File: config.mk
export PLATFORM = ihp-sg13g2
export DESIGN_NAME = fft_bf_sequencer
export DESIGN_NICKNAME = d
export VERILOG_FILES = /design/src/rtl/fft_bf_sequencer.sv
export SDC_FILE = /design/constraint.sdc
export NUM_CORES = 1
export LEC_CHECK = 0
export ABC_CLOCK_PERIOD_IN_PS = 1450
export BUFFER_PORTS_ARGS = -buffer_cell sg13g2_buf_2
export CAP_MARGIN = 20
export CELL_PAD_IN_SITES_DETAIL_PLACEMENT = 0
export CELL_PAD_IN_SITES_GLOBAL_PLACEMENT = 1
export CORE_MARGIN = 35
export CORE_UTILIZATION = 36
export DETAILED_ROUTE_END_ITERATION = 8
export PLACE_DENSITY_LB_ADDON = 0.1
export RECOVER_POWER = 25
export SLEW_MARGIN = 0
export SYNTH_ARGS = -nofsm -noshare
export SYNTH_HDL_FRONTEND = slang
export SYNTH_SLANG_ARGS = --single-unit
File: constraint.sdc
create_clock -name clk_MAC -period 1.45 [get_ports clk_MAC]
set_clock_uncertainty 0.05 [all_clocks]
set_input_delay 0.2175 -clock clk_MAC [delete_from_list [all_inputs] [get_ports clk_MAC]]
set_output_delay 0.2175 -clock clk_MAC [all_outputs]
set_load 0.01 [all_outputs]
File: src/rtl/fft_bf_sequencer.sv
// fft_bf_sequencer: control sequencer for a 32-point radix-2 DIT FFT butterfly/MAC stage.
// Walks 5 stages x 16 butterflies, issues operand read addresses and twiddle index,
// produces the 4-phase MAC sequence (count, count_reg, flag) and a delayed write strobe.
// Optional build macro: FFT_STALL_EN adds a 'hold' input that freezes the whole sequencer.
module fft_bf_sequencer #(
  parameter int WB_LAT = 2,
  parameter int N_LOG2 = 5
) (
  input  logic       clk_MAC,
  input  logic       rst,
`ifdef FFT_STALL_EN
  input  logic       hold,
`endif
  input  logic       start,
  output logic       busy,
  output logic       done,
  output logic [2:0] stage,
  output logic [4:0] addr_a,
  output logic [4:0] addr_b,
  output logic [3:0] tw_idx,
  output logic [2:0] count,
  output logic [2:0] count_reg,
  output logic       flag,
  output logic       wr_en,
  output logic [4:0] wr_addr_a,
  output logic [4:0] wr_addr_b
);

  localparam logic [2:0] LAST_STAGE = 3'(N_LOG2 - 1);
  localparam logic [3:0] LAST_BFLY  = 4'((1 << (N_LOG2 - 1)) - 1);
  localparam logic [2:0] DRAIN_LAST = 3'(WB_LAT);

  typedef enum logic [1:0] {
    ST_IDLE  = 2'd0,
    ST_RUN   = 2'd1,
    ST_DRAIN = 2'd2,
    ST_DONE  = 2'd3
  } state_t;

  state_t     state_r;
  logic [2:0] stage_r;
  logic [3:0] bfly_r;
  logic [1:0] count_r;
  logic [1:0] count_reg_r;
  logic [2:0] drain_cnt_r;
  logic       flag_r;
  logic       busy_r;
  logic       done_r;
  logic [4:0] flag_addr_a_r;
  logic [4:0] flag_addr_b_r;

  logic [WB_LAT-1:0] pipe_en_r;
  logic [4:0]        pipe_a_r [WB_LAT];
  logic [4:0]        pipe_b_r [WB_LAT];

  logic       freeze_s;
  logic [4:0] span_s;
  logic [4:0] pos_s;
  logic [4:0] grp_s;
  logic [4:0] addr_a_s;
  logic [4:0] addr_b_s;
  logic [3:0] tw_s;

`ifdef FFT_STALL_EN
  assign freeze_s = hold;
`else
  assign freeze_s = 1'b0;
`endif

  // Butterfly address and twiddle arithmetic from the registered stage/bfly;
  // forced to zero outside RUN/DRAIN so the idle block presents all-zero outputs.
  always_comb begin
    span_s   = 5'd1 << stage_r;
    pos_s    = {1'b0, bfly_r} & (span_s - 5'd1);
    grp_s    = {1'b0, bfly_r} >> stage_r;
    addr_a_s = 5'd0;
    addr_b_s = 5'd0;
    tw_s     = 4'd0;
    if (busy_r) begin
      addr_a_s = (grp_s << (stage_r + 3'd1)) + pos_s;
      addr_b_s = addr_a_s + span_s;
      tw_s     = pos_s[3:0] << (LAST_STAGE - stage_r);
    end else begin
      addr_a_s = 5'd0;
      addr_b_s = 5'd0;
      tw_s     = 4'd0;
    end
  end

  // Main sequencer FSM: stage/butterfly/phase counters, drain timer and status flags.
  always_ff @(posedge clk_MAC or negedge rst) begin
    if (!rst) begin
      state_r       <= ST_IDLE;
      stage_r       <= 3'd0;
      bfly_r        <= 4'd0;
      count_r       <= 2'd0;
      count_reg_r   <= 2'd0;
      drain_cnt_r   <= 3'd0;
      flag_r        <= 1'b0;
      busy_r        <= 1'b0;
      done_r        <= 1'b0;
      flag_addr_a_r <= 5'd0;
      flag_addr_b_r <= 5'd0;
    end else if (!freeze_s) begin
      count_reg_r   <= count_r;
      flag_r        <= (state_r == ST_RUN) && (count_r == 2'd3);
      flag_addr_a_r <= addr_a_s;
      flag_addr_b_r <= addr_b_s;
      case (state_r)
        ST_IDLE: begin
          done_r <= 1'b0;
          if (start) begin
            state_r <= ST_RUN;
            stage_r <= 3'd0;
            bfly_r  <= 4'd0;
            count_r <= 2'd0;
            busy_r  <= 1'b1;
          end
        end
        ST_RUN: begin
          count_r <= count_r + 2'd1;
          if (count_r == 2'd3) begin
            bfly_r <= bfly_r + 4'd1;
            if (bfly_r == LAST_BFLY) begin
              state_r     <= ST_DRAIN;
              drain_cnt_r <= 3'd0;
            end
          end
        end
        ST_DRAIN: begin
          // Drain covers the write-back latency so the next stage never reads stale data.
          count_r <= 2'd0;
          if (drain_cnt_r == DRAIN_LAST) begin
            drain_cnt_r <= 3'd0;
            bfly_r      <= 4'd0;
            if (stage_r < LAST_STAGE) begin
              stage_r <= stage_r + 3'd1;
              state_r <= ST_RUN;
            end else begin
              state_r <= ST_DONE;
              busy_r  <= 1'b0;
              done_r  <= 1'b1;
            end
          end else begin
            drain_cnt_r <= drain_cnt_r + 3'd1;
          end
        end
        ST_DONE: begin
          done_r  <= 1'b0;
          stage_r <= 3'd0;
          state_r <= ST_IDLE;
        end
        default: begin
          state_r <= ST_IDLE;
          stage_r <= 3'd0;
          bfly_r  <= 4'd0;
          count_r <= 2'd0;
          busy_r  <= 1'b0;
          done_r  <= 1'b0;
        end
      endcase
    end
  end

  // Write-back delay line: carries flag and its butterfly's addresses WB_LAT cycles.
  always_ff @(posedge clk_MAC or negedge rst) begin
    if (!rst) begin
      pipe_en_r <= '0;
      for (int i = 0; i < WB_LAT; i++) begin
        pipe_a_r[i] <= 5'd0;
        pipe_b_r[i] <= 5'd0;
      end
    end else if (!freeze_s) begin
      pipe_en_r[0] <= flag_r;
      pipe_a_r[0]  <= flag_addr_a_r;
      pipe_b_r[0]  <= flag_addr_b_r;
      for (int i = 1; i < WB_LAT; i++) begin
        pipe_en_r[i] <= pipe_en_r[i-1];
        pipe_a_r[i]  <= pipe_a_r[i-1];
        pipe_b_r[i]  <= pipe_b_r[i-1];
      end
    end
  end

  // Output mapping; strobes are masked while frozen so a pending write resumes on release.
  always_comb begin
    busy      = busy_r;
    stage     = stage_r;
    addr_a    = addr_a_s;
    addr_b    = addr_b_s;
    tw_idx    = tw_s;
    count     = {1'b0, count_r};
    count_reg = {1'b0, count_reg_r};
    flag      = flag_r;
    wr_addr_a = pipe_a_r[WB_LAT-1];
    wr_addr_b = pipe_b_r[WB_LAT-1];
    if (freeze_s) begin
      done  = 1'b0;
      wr_en = 1'b0;
    end else begin
      done  = done_r;
      wr_en = pipe_en_r[WB_LAT-1];
    end
  end

endmodule

* Word level (Yosys, flattened, before mapping) *
Index checks and enable logic that the tools add are counted.

word-level totals
  register bits = 51
  latch bits = 0
  bits in writable memories = 0
  bits in read-only memories = 0
  input bits = 3
  output and inout bits = 37
  word-level logic and storage cells = 87
  memories kept = 0

operators by class
  $add $sub $neg = 8
  multipliers = 0
  divide/modulo/power cells = 0
  $lt $le $gt $ge = 1
  equality and inequality tests = 12
  shifts and indexed selects = 4
  mux-type cells = 30
  bitwise logic cells = 1
  reductions and logical operators = 15

operators with widths
  operator                                                            count
  3-bit two-way mux                                                   6
  4-bit two-way mux                                                   4
  4-bit AND reduction                                                 4
  2-bit two-way mux                                                   6
  4-bit case mux with 3 select lines                                  1
  5-bit adder                                                         2
  5-bit two-way mux                                                   2
  3-bit case mux with 3 select lines                                  1
  2-bit inequality test, second input constant                        4
  2-bit case mux with 4 select lines                                  1
  3-bit by 1-bit adder with 3-bit output, second input constant       2
  2-bit == test, second input constant                                3
  2-bit case mux with 3 select lines                                  1
  3-bit case mux with 2 select lines                                  1
  3-bit AND reduction                                                 2
  2-bit nonzero test                                                  3
  3-bit nonzero test                                                  2
  4-bit by 5-bit AND with 5-bit output                                1
  1-bit two-way mux                                                   5
  1-bit by 3-bit left shift with 5-bit output, first input constant   1
  5-bit by 3-bit left shift with 5-bit output                         1
  4-bit by 3-bit right shift with 5-bit output                        1
  5-bit by 1-bit subtractor with 5-bit output, second input constant  1
  4-bit by 1-bit adder with 4-bit output, second input constant       1
  other kinds (13)                                                    15

* Longest topological paths before layout *
Gate-level depths: netlist of the first run.

  depth in word-level cells = 6
  gate-level depth with buffers = 5
  depth with buffers taken out = 4

* Worst setup path before layout of the first run *
No wires, ideal clock.

  kind = register -> output
  from = register stage_r[1], in the netlist stage[1]
  to = output port addr_b[2]
  arrival time = 752 ps
  setup slack = 431 ps
  cell stages (with the launch flop) = 6
  buffers on the path = 1
  cells stage by stage = dfrbpq_1 buf_8 nor2_1 a22oi_1 nor2_1 or2_1

between the ends
  word-level cells in the longest chain between the ends = 6

ends and longest elaborated chain
  item                                         RTL line  source
  start: declaration                           41        logic [2:0] stage_r;
  start signal: assignment                     137       stage_r <= stage_r + 3'd1;
  1-bit by 3-bit left shift with 5-bit output  73        span_s = 5'd1 << stage_r;
  5-bit by 1-bit subtractor with 5-bit output  74        pos_s = {1'b0, bfly_r} & (span_s - 5'd1);
  4-bit by 5-bit AND with 5-bit output         74
  5-bit adder                                  80        addr_a_s = (grp_s << (stage_r + 3'd1)) + pos_s;
  5-bit adder (*)                              81        addr_b_s = addr_a_s + span_s;
  5-bit two-way mux (*)                        79        if (busy_r) begin
  end: declaration                             19        output logic [4:0] addr_b,

Mark *: on every way between the ends. The rest lies on a longest branch, timed or not.

* Final worst setup path of the first run *
  from = register stage_r[2], in the netlist stage[2]
  to = output port tw_idx[2]

between the ends
  word-level cells in the longest chain between the ends = 5

ends and longest elaborated chain
  item                                             RTL line  source
  1-bit by 3-bit left shift with 5-bit output      73
  5-bit by 1-bit subtractor with 5-bit output      74
  4-bit by 5-bit AND with 5-bit output             74
  4-bit by 3-bit left shift with 4-bit output (*)  82        tw_s = pos_s[3:0] << (LAST_STAGE - stage_r);
  4-bit two-way mux (*)                            79
  end: declaration                                 20        output logic [3:0] tw_idx,

Marks and branches as above.

==> results.txt, run 1 <==
The run finished with clean final reports. The highest-delay cell along the critical path was dfrbpq_2. TritonCTS built the clock tree. The cell area that synthesis handed to floorplanning was 3870 um^2. The tools report the register-to-register setup slack as 0.29 ns. Buffers added to address setup during post-CTS repair amount to 0. The clock network accounts for 13.3% of the total power.

After synthesis, the mean cell area works out to 19.7 um^2. The internal portion of the total power is 0.00314 W. Relative to the synthesized area, the layout overhead comes to 12.4%. The worst-case hold path end point is wr_addr_b[3]. Data on the critical path arrives at its endpoint at 1.08 ns. The number of vias after detailed routing was 1584; the number of detailed-route iterations in the first pass was 4. For the total negative slack, the log shows 0 ns.

In the layout the commonest cells are dfrbpq_1 (49), buf_2 (39), buf_1 (18). Across the run, the number of max-cap violations was 0. In this run the number of cells on the critical path is 6.

Walking the worst path, the cells encountered are buf_4, nor2b_2, a22oi_1, o21ai_1, and2_1, buf_2. The startpoint-to-endpoint class of the critical path is reg -> out. The core area is 10200 um^2, and the sum of buffers and inverters on the critical path is 2. The count of buffers added on input and output ports is 37. The initial utilization of the core area, before any placement, comes to 38.0%. The longest clock path from root to sink contains 2 buffers. Number of warning messages in the yosys log: 1. From left edge to right edge, the die measures 174 um.

For the net switching power, the log shows 0.000973 W. Across the placement rows, the number of tap cells is 0. The switching portion of total power was 23.7%; the share of power burned in registers was 64.6%.

The tools report the count of final max-slew check failures as 0. Synthesis produced 197 cells. The die is 174 um tall. The worst vdd rail ir drop is 5.02 mV.

The tools report the number of hold violations in the final report as 0. For the max-slew headroom at the worst pin, the log shows 91.0%. Final weighted congestion in routability-driven placement: 0.495. The detail-routed via count per cell came out at 6.31. The run gives 22.1% as the combinational power share. Dividing the detail-routed wire length by the instance count gives 30.0 um.

The total cell area at the placement stage is 4170 um^2. The worst-path maximum fanout is 7. In this run the count of I/O pins placed on the die edge is 40. The tools report the DRC violation total after the first TritonRoute iteration as 98. Setup repair after global routing left no endpoint under its margin.

The library cell used most frequently in the layout, excluding fill and tap cells, is dfrbpq_1. The die covers 30200 um^2. In this run the most critical hold path is launched from pipe_b_r[8].

With fillers left out, the area of the finished cells amounts to 4350 um^2. Among cell families on the critical path, the largest total delay comes from flip-flops. The pin count of the biggest net entering global routing is 9.

Detailed placement finished with a half-perimeter wire length of 6000 um. For the number of failing setup endpoints in the final timing report, the log shows 0. The number of clock sinks seen by CTS is 51. The tightest min-delay check is of the reg -> reg type.

The insertion delay of the later-clocked pin in the worst-skew pair was 0.24 ns. The final critical delay including setup and external delays was 1.35 ns. The tools report the type of element launching the critical path as a register. The first global-routing pass estimated 11500 um of wire.

The tools report the endpoint of the lowest-slack register-to-register path as bfly_r[2]. In this run, post-CTS hold repair placed 0 buffers. The worst register-to-register path begins at state_r[0]. For the proportion of synthesized chip area in sequential cells, the log shows 64.5%. Cells with a size suffix above 1 make up 23.5% of the layout. The most used flip-flop cell after synthesis is dfrbpq_1.

In this run the power density over the cells is 944 nW/um^2. Number of global-route vias before repair: 1664. The run gives 26 as the row count.

The tree is rooted in a buf_4. The run gives 0 as the number of max-fanout violations in the final report. Dividing the final minimum period by the clock period gives 92.9%.

The count of cells along the worst hold path was 0; the static leakage was 384 nW. The number of design rule violations left after detail routing is 0. Summed over all layers, the global routing overflow is 0. The register bit count reported by yosys is 51.

The antenna diode count is 0, and the initial antenna violation count is 0. At the pin with the least slew margin, the transition time is 0.226 ns. The clock edge transition at the registers on the reported setup and hold paths is 0.05 ns.

Counting the buffers created by CTS gives 9. For this run, the slowest stage of the critical path takes 0.22 ns. The final net count came out at 251.

Summed over all layers, the routed wires come to 7540 um. Counting cells, the worst reg-to-reg path comes to 5. The H-tree depth was 3. Global routing used 3.45% of the available tracks. In this run the remaining antenna-violating nets after routing total 0.

The number of different library cells used by synthesis comes to 30. For the highest clock rate, the log shows 743 MHz. Required time reported for the critical path endpoint: 1.18 ns. The worst setup path is captured at a primary output.
==> power by group through the flow <==
| stage | registers [W] | clock network, W | logic [W] |
|---|---|---|---|
| floorplan | 0.00265 | 0 | 0.000557 |
| global placement | 0.00267 | 0 | 0.000908 |
| detailed placement | 0.00268 | 0 | 0.000932 |
| CTS | 0.00266 | 0.000558 | 0.000938 |
| global route | 0.00269 | 0.000614 | 0.00102 |
| finish | 0.00265 | 0.000545 | 0.000909 |
==> stage by stage <==
stage	util (%)	total power (W)	instances	setup slack (ns)	hold slack (ns)
after global routing	42.7	0.00432	251	0.00464	0.150
after floorplan	-	0.00321	198	0.431	0.134
after global placement	41.0	0.00358	237	0.305	0.134
after detailed placement	41.0	0.00362	237	0.246	0.134
final	42.7	0.00411	251	0.104	0.146
after CTS	42.5	0.00415	251	0.0247	0.147
==> metal layers <==
metal	global-route usage, %	wire length [um]
Metal2	8.61	4010
Metal3	5.35	3240
Metal4	0.200	283
Metal5	0	0
==> state kept, by name, summed over array words and instances, names as in the netlist <==
| register | flops |
|---|---|
| bfly_r | 4 |
| pipe_en_r | 2 |
| done_r | 1 |
| count_r | 2 |
| flag | 1 |
| wr_addr_b | 5 |
| flag_addr_a_r | 5 |
| busy | 1 |
| wr_addr_a | 5 |
| stage | 3 |
| pipe_a_r | 5 |
| state_r | 2 |
| pipe_b_r | 5 |
| flag_addr_b_r | 5 |
| drain_cnt_r | 3 |
| count_reg_r | 2 |
==> cell type report <==
cell class	instances	area, um^2
Sequential cell	51	2500
Inverter	9	49.0
Tie cell	2	14.5
Multi-Input combinational cell	117	1130
Timing Repair Buffer	58	499
Clock buffer	9	131
Clock inverter	5	27.2
Fill cell	622	5840
==> timing repair <==
item	4_1_cts	5_1_grt
gates resized for setup	1	7
pin swaps	0	1
setup endpoints to repair	2	6
==> cell families after synthesis <==
family	after synthesis	synth area share (%)
AND/OR/NAND/NOR	71	16.4
flip-flops	51	64.5
AO/OA/AOI/OAI	43	11.1
buffers and inverters	28	6.51
multiplexers	2	0.937
XOR/XNOR	1	0.375
other	1	0.187
==> synthesized netlist by cell type, types with 4 or more instances <==
cell      instances  area share (%)
inv_1             9             1.3
nor2b_1           7             1.6
and2_1            4            0.94
buf_1            14             2.6
nand2_1          10             1.9
a21oi_1          12             2.8
dfrbpq_1         51              65
nor3_1            7             1.6
nand2b_1          6             1.4
o21ai_1          17             4.0
nand3_1          10             2.3
a21o_1            4             1.3
a22oi_1           8             2.2
nor2_1           16             3.0
==> worst max-delay path by stage <==
stage	from	endpoint	slack (ns)
floorplan	stage[1]	addr_b[2]	0.43
global placement	stage[2]	tw_idx[2]	0.30
detailed placement	stage[2]	tw_idx[3]	0.25
CTS	stage[2]	tw_idx[3]	0.02
global route	stage[2]	tw_idx[3]	0.005
finish	stage[2]	tw_idx[2]	0.10
==> worst register-to-register path: stages (launching register included) <==
cell      delay [ns]
dfrbpq_1        0.28
buf_1           0.18
nor3_1          0.08
a21oi_1         0.16
nor2b_2         0.21
o21ai_1         0.09
No activity file was read; power rests on OpenSTA's default activity.
==> inputs of run 2 (changes only) <==
- ABC_CLOCK_PERIOD_IN_PS: 1450 -> 1300
- clock period: 1.45 -> 1.3 ns (I/O delays scaled with it)
==> run 2 against run 1 <==
Effect of this change: core utilization is 1.5 points higher; final cell count up 3.2%; worst setup slack got worse by 0.089 ns; wire length hardly changed; sequential share of layout area fell by 1.9 points; clock power grew 11%; worst hold slack got worse by 0.0011 ns; non-clock buffer count increased by 8; global-route usage decreased by 0.076 points; design area is 3.6% higher; total power is 12% higher; critical path type unchanged; largest cell class unchanged; largest power group unchanged.
==> results.txt, run 2 (same netlist as run 1, synthesis figures left out) <==
The placed wire-length estimate after detailed placement was 5800 um (was 6000 um); the number of vias after detailed routing was 1578 (was 1584). The pre-CTS setup slack came out at 0.191 ns (was 0.246 ns). The tools report the antenna diode count as 0 (unchanged). Commonest cells after routing, fill and taps aside: dfrbpq_1 (47), buf_2 (42), buf_1 (20) (was dfrbpq_1 (49), buf_2 (39), buf_1 (18)).

The number of global-route vias before repair is 1585 (was 1664). The highest-delay cell along the critical path was dfrbpq_2 (unchanged). The run gives 0 (unchanged) as the number of max-fanout violations in the final report.

The layout overhead on the synthesized area came out at 16.4% (was 12.4%). The area of the multi-input gates is 1170 um^2 (was 1130 um^2), and the number of buffers inserted by port buffering is 37 (unchanged). TritonCTS built the clock tree.

The logs give 3230 um (was 3240 um) for the wire length on Metal3 and 0 (unchanged) for the cts-stage hold buffer count. The number of hold violations in the final report came out at 0 (unchanged). The clock network fraction of design power is 13.1% (was 13.3%), and the final critical delay including setup and external delays is 1.29 ns.

The power per standard cell area was 1020 nW/um^2 (was 944 nW/um^2). The run gives 0.145 ns (was 0.146 ns) as the worst hold margin. The tools report the root buffer selected by CTS as buf_4 (unchanged). For the total wire length after detailed routing, the log shows 7530 um (was 7540 um). The tools report the DRC violation total after the first TritonRoute iteration as 67 (was 98). The run gives 26 (unchanged) as the row count. The tools report the category of the worst setup path capture point as a primary output (unchanged). The initial antenna violation count came out at 0 (unchanged).

Detail-routed via count per cell: 6.09 (was 6.31). The pin count of the biggest net entering global routing is 9 (unchanged), and the clock edge transition at the registers on the reported setup and hold paths is 0.05 ns (about the same). Wire length on Metal4: 301 um (was 283 um).

Cell breakdown of the critical path: buf_8, nor2b_2, a22oi_1, o21ai_1, and2_1, buf_2 (was buf_4, nor2b_2, a22oi_1, o21ai_1, and2_1, buf_2). The tools report the area taken by flip-flops and latches as 2510 um^2 (was 2500 um^2). The run gives 4 (unchanged) as the number of detailed-route iterations in the first pass. The net switching power was 0.00108 W (was 0.000973 W); the horizontal extent of the die was 174 um (unchanged). The global-route usage over all layers came out at 3.37% (was 3.45%). The final critical-path setup slack came out at 0.0146 ns (was 0.104 ns). The logs give 30200 um^2 (unchanged) for the total die area and 3 (unchanged) for the H-tree depth.

Class of the tightest hold or removal check: reg -> reg (unchanged). The worst-path maximum fanout was 6 (was 7). The combinational power share was 22.5% (was 22.1%); the largest stage delay on the critical path was 0.23 ns (was 0.22 ns). Setup repair after global routing could not meet its margin everywhere. The run gives 0 (unchanged) as the number of design rule violations left after detail routing. The switching portion of total power is 23.4% (was 23.7%). The type of element launching the critical path was a register (unchanged). Layout filler cell count: 606 (was 622).

The number of nets with antenna violations after routing is 0 (unchanged). The required time reported for the critical path endpoint came out at 1.05 ns (was 1.18 ns). Number of failing setup endpoints in the final timing report: 0 (unchanged). The total power draw is 0.00461 W (was 0.00411 W). The slew at the pin with the worst max-slew slack is 0.232 ns (was 0.226 ns), and the number of buffers created by CTS is 9 (unchanged). The critical path data arrival time is 1.04 ns (was 1.08 ns), and the die boundary height is 174 um (unchanged). The static leakage is 381 nW (was 384 nW). The most frequent standard cell in the layout excluding fill and tap cells was dfrbpq_1 (unchanged). The run gives 10200 um^2 (unchanged) as the core area. The worst vdd rail ir drop is 10.5 mV (was 5.02 mV). The tools report the highest clock rate as 778 MHz. The starting density of the core came out at 38.0% (unchanged). The run gives 0 (unchanged) as the overflow left after global routing. For the final net count, the log shows 259 (was 251). The internal power came out at 0.00353 W (was 0.00314 W). Startpoint-to-endpoint class of the critical path: reg -> out (unchanged). The per-cell routed wire length came out at 29.1 um (was 30.0 um). The share of power burned in registers is 64.3% (was 64.6%). The run gives 0 (unchanged) as the count of final max-slew check failures. The tools report the max-slew headroom at the worst pin as 90.8% (was 91.0%). The tools report the length of routed wiring on Metal2 as 4000 um (was 4010 um). Share of the clock period used by the worst path: 98.9%. The share of final-layout standard cells stronger than drive strength 1 was 29.7% (was 23.5%). The number of placed I/O pins is 40 (unchanged).

The flow ran to the end, and the final reports show no timing, DRC or antenna violations. The buffer depth of the longest clock path came out at 2 (unchanged). The number of clock sinks seen by CTS came out at 51 (unchanged). The final weighted congestion in routability-driven placement is 0.495 (about the same), and the number of tap cells inserted is 0 (unchanged).

For the global-route wire length before repair, the log shows 11300 um (was 11500 um). The insertion delay of the later-clocked pin in the worst-skew pair was 0.23 ns (was 0.24 ns). The max-capacitance violation count came out at 0 (unchanged).
run 2: cell count changes in the layout (fill, tap and decap cells not counted), moves of 2 or more:
cell and change:
buf_2 +3, nor2_2 +4, a21oi_1 -4, buf_1 +2, buf_8 +3, nor2_1 -4
dfrbpq_2 +2, dfrbpq_1 -2, a21oi_2 +4
run 2: per-layer routing:
metal   part of all wire, %  track usage [%]  up-vias
Metal1                    -                -      822
Metal2                   53             8.54      714
Metal3                   43             5.30       42
Metal4                  4.0                0        0
Metal5                    0                0        -
run 2: final timing paths:
check | startpoint | endpoint | slack, ns | cells past startpoint
worst max-delay path | stage[2] | tw_idx[2] | 0.01 | 6
worst min-delay path | pipe_a_r[8] | wr_addr_a[3] | 0.14 | 0
worst max register to register | bfly_r[2] | drain_cnt_r[1] | 0.19 | 4
worst min register to register | pipe_a_r[8] | wr_addr_a[3] | 0.14 | 0
max in group asynchronous | rst | wr_addr_b[2] | 0.49 | 3
min in group asynchronous | rst | pipe_a_r[5] | 0.16 | 1
run 2: critical path: cells and delay by family (launching register included):
kind,cells,cell delay (ns)
AOI/OAI and AO/OA,2,0.19
buffers and inverters,2,0.17
DFF,1,0.23
and+or+nand+nor,2,0.21
run 2: metrics by stage:
step                      TNS (ns)  cell area [um^2]  utilization [%]  std cells
after global placement           0              4190             41.1        239
after CTS                 -0.00205              4370             42.9        253
after floorplan                  0              3880                -        198
final                            0              4510             44.2        259
after detailed placement         0              4190             41.1        239
after global routing        -0.293              4510             44.2        259
run 2: layout make-up:
type / instances / share of cell area (%)
tie: 2 / 0.322
clock inverter: 5 / 0.604
clock buffer: 9 / 2.90
sequential: 51 / 55.6
inverter: 9 / 1.13
timing repair buffer: 66 / 13.6
multi-input combinational: 117 / 25.9
run 2: power groups by stage:
| stage | Combinational [W] | Clock [W] | Sequential [W] |
|---|---|---|---|
| floorplan | 0.000621 | 0 | 0.00295 |
| global placement | 0.00101 | 0 | 0.00298 |
| detailed placement | 0.00102 | 0 | 0.00299 |
| CTS | 0.00103 | 0.000632 | 0.00296 |
| global route | 0.00117 | 0.000690 | 0.00301 |
| finish | 0.00104 | 0.000606 | 0.00297 |
run 2: timing repair:
action,4_1_cts,5_1_grt
setup endpoints to repair,8,11
setup buffers,0,6
hold endpoints to repair,0,0
pin swaps,0,5
gates resized for setup,9,21
==> inputs of run 3 (changes only) <==
- PLACE_DENSITY: default -> 0.76
- PLACE_DENSITY_LB_ADDON: 0.1 -> default
==> run 3 against run 2 <==
Effect of this change: die area unchanged; clock power decreased by 1%; critical path depth did not move; total power increased by 0.23%; final cell count increased by 1.2%; core utilization is essentially flat; largest cell class unchanged.
==> results.txt, run 3 (same netlist as run 1, synthesis figures left out) <==
The flow ran to the end, and the final reports show no timing, DRC or antenna violations. The endpoint of the lowest-slack register-to-register path is bfly_r[0] (was drain_cnt_r[1]). The worst-path maximum fanout was 7 (was 6). Commonest cells after routing, fill and taps aside: dfrbpq_1 (45), buf_2 (39), buf_1 (26) (was dfrbpq_1 (47), buf_2 (42), buf_1 (20)). The max-capacitance violation count was 0 (unchanged); the layout filler cell count was 624 (was 606). The H-tree depth was 3 (unchanged); the total die area was 30200 um^2 (unchanged). Startpoint-to-endpoint class of the critical path: reg -> out (unchanged). The slew at the pin with the worst max-slew slack is 0.245 ns (was 0.232 ns), and the share of the clock period used by the worst path is 99.7% (was 98.9%).

The logs give 0.146 ns (was 0.145 ns) for the worst hold margin and 40 (unchanged) for the number of placed I/O pins. The count of final max-slew check failures is 0 (unchanged), and the layout overhead on the synthesized area is 16.4% (about the same). The tools report the DRC violation total after the first TritonRoute iteration as 66 (was 67). The tools report the category of the worst setup path capture point as a primary output (unchanged). The tools report the antenna diode count as 0 (unchanged). The max-slew headroom at the worst pin came out at 90.2% (was 90.8%).

The starting density of the core is 38.0% (unchanged). For the number of nets with antenna violations after routing, the log shows 0 (unchanged). The tools report the static leakage as 378 nW (was 381 nW). The initial antenna violation count is 0 (unchanged), and the number of global-route vias before repair is 1572 (was 1585). The pin count of the biggest net entering global routing was 9 (unchanged). The total wire length after detailed routing was 7220 um (was 7530 um). The run gives 0 (unchanged) as the number of hold violations in the final report.

The per-cell routed wire length works out to 27.5 um (was 29.1 um). The launching point of the worst reg2reg path was state_r[1] (was bfly_r[2]). The number of clock sinks seen by CTS was 51 (unchanged). The tools report the placed wire-length estimate after detailed placement as 5660 um (was 5800 um). The worst-case hold path end point was pipe_b_r[8] (was wr_addr_a[3]). For the register-to-register setup slack, the log shows 0.21 ns (was 0.19 ns).

The run gives 0.23 ns (about the same) as the insertion delay of the later-clocked pin in the worst-skew pair. For the post-route core utilization, the log shows 44.3% (was 44.2%). The class of the tightest hold or removal check was reg -> reg (unchanged). The root buffer selected by CTS is buf_4 (unchanged). For the global-route usage over all layers, the log shows 3.18% (was 3.37%). For the number of tap cells inserted, the log shows 0 (unchanged). The run gives 262 (was 259) as the final net count. The logs give 4510 um^2 (about the same) for the final instance area and 10700 um (was 11300 um) for the global-route wire length before repair. The tools report the worst vdd rail ir drop as 10.8 mV (was 10.5 mV). The final critical delay including setup and external delays is 1.30 ns (was 1.29 ns).

The tools report the overflow left after global routing as 0 (unchanged). The final weighted congestion in routability-driven placement is 0.503 (was 0.495). Most frequent standard cell in the layout excluding fill and tap cells: dfrbpq_1 (unchanged). Number of design rule violations left after detail routing: 0 (unchanged).

The share of final-layout standard cells stronger than drive strength 1 is 27.5% (was 29.7%), and the total cell area at the placement stage is 4210 um^2 (was 4190 um^2). The run gives 9 (unchanged) as the number of buffers created by CTS. The detail-routed via count per cell is 5.79 (was 6.09), and the critical path data arrival time is 1.05 ns (was 1.04 ns).

Number of detailed-route iterations in the first pass: 4 (unchanged). The buffer depth of the longest clock path was 2 (unchanged). The die boundary height came out at 174 um (unchanged). The required time reported for the critical path endpoint was 1.05 ns (about the same). The path depth of the worst reg2reg path was 5 (was 4); the highest clock rate was 772 MHz (was 778 MHz). Number of max-fanout violations in the final report: 0 (unchanged). The horizontal extent of the die was 174 um (unchanged). The tools report the launch instance of the worst min-delay path as flag_addr_b_r[3] (was pipe_a_r[8]). The run gives 26 (unchanged) as the row count.

Setup repair after global routing could not meet its margin everywhere. Type of element launching the critical path: a register (unchanged). The number of buffers inserted by port buffering was 37 (unchanged); the number of failing setup endpoints in the final timing report was 0 (unchanged). The clock edge transition at the registers on the reported setup and hold paths is 0.05 ns (about the same), and the number of vias after detailed routing is 1517 (was 1578).

TritonCTS built the clock tree. The tools report the core area as 10200 um^2 (unchanged). The power per standard cell area was 1020 nW/um^2 (about the same); the count of cells along the worst hold path was 0 (unchanged).
run 3: cell count changes in the layout (fill, tap and decap cells not counted), sizes merged:
cell	previous run	this run
buf	75	78
run 3: what timing repair did:
action,4_1_cts,5_1_grt
pin swaps,1,8
setup buffers,2,3
setup endpoints to repair,6,10
gates resized for setup,5,19
hold buffers,0,0
run 3: layout make-up:
class | count | area (um^2) | share of cell area [%]
sequential | 51 | 2510 | 55.6
clock buffer | 9 | 131 | 2.90
multi-input combinational | 117 | 1150 | 25.5
clock inverter | 5 | 27.2 | 0.603
timing repair buffer | 69 | 628 | 13.9
inverter | 9 | 50.8 | 1.13
tie | 2 | 14.5 | 0.322
run 3: how the worst max path moves through the flow:
stage                           to  cells past startpoint  startpoint
floorplan                addr_b[2]                      5    stage[1]
global placement    drain_cnt_r[1]                      4   bfly_r[2]
detailed placement       tw_idx[1]                      6    stage[1]
CTS                      tw_idx[1]                      6    stage[1]
global route             addr_b[2]                      6    stage[2]
finish                   addr_b[2]                      6    stage[2]
run 3: where the power goes:
| part | switching (W) | internal [W] |
|---|---|---|
| logic | 0.000578 | 0.000485 |
| clock network | 0.000330 | 0.000267 |
| registers | 0.000155 | 0.00281 |
run 3: layer usage:
| layer | global-route usage (%) | wire (um) |
|---|---|---|
| Metal2 | 7.48 | 3810 |
| Metal3 | 5.39 | 3240 |
| Metal4 | 0.0715 | 172 |
| Metal5 | 0 | 0 |
run 3: stage by stage:
step / instances / worst slack, ns / setup TNS [ns] / power (W)
5_1_grt: 262 / -0.0672 / -0.222 / 0.00485
3_5_place_dp: 243 / 0.215 / 0 / 0.00402
3_3_place_gp: 243 / 0.219 / 0 / 0.00399
2_1_floorplan: 198 / 0.303 / 0 / 0.00358
4_1_cts: 259 / 0.00543 / 0 / 0.00462
6_report: 262 / 0.00415 / 0 / 0.00462
run 3: worst max-delay path: stages, from the launching register on:
cell      delay, ns
dfrbpq_2       0.23
buf_8          0.09
a21o_1         0.12
a22oi_1        0.11
nor2_2         0.05
or2_1          0.13
buf_8          0.09
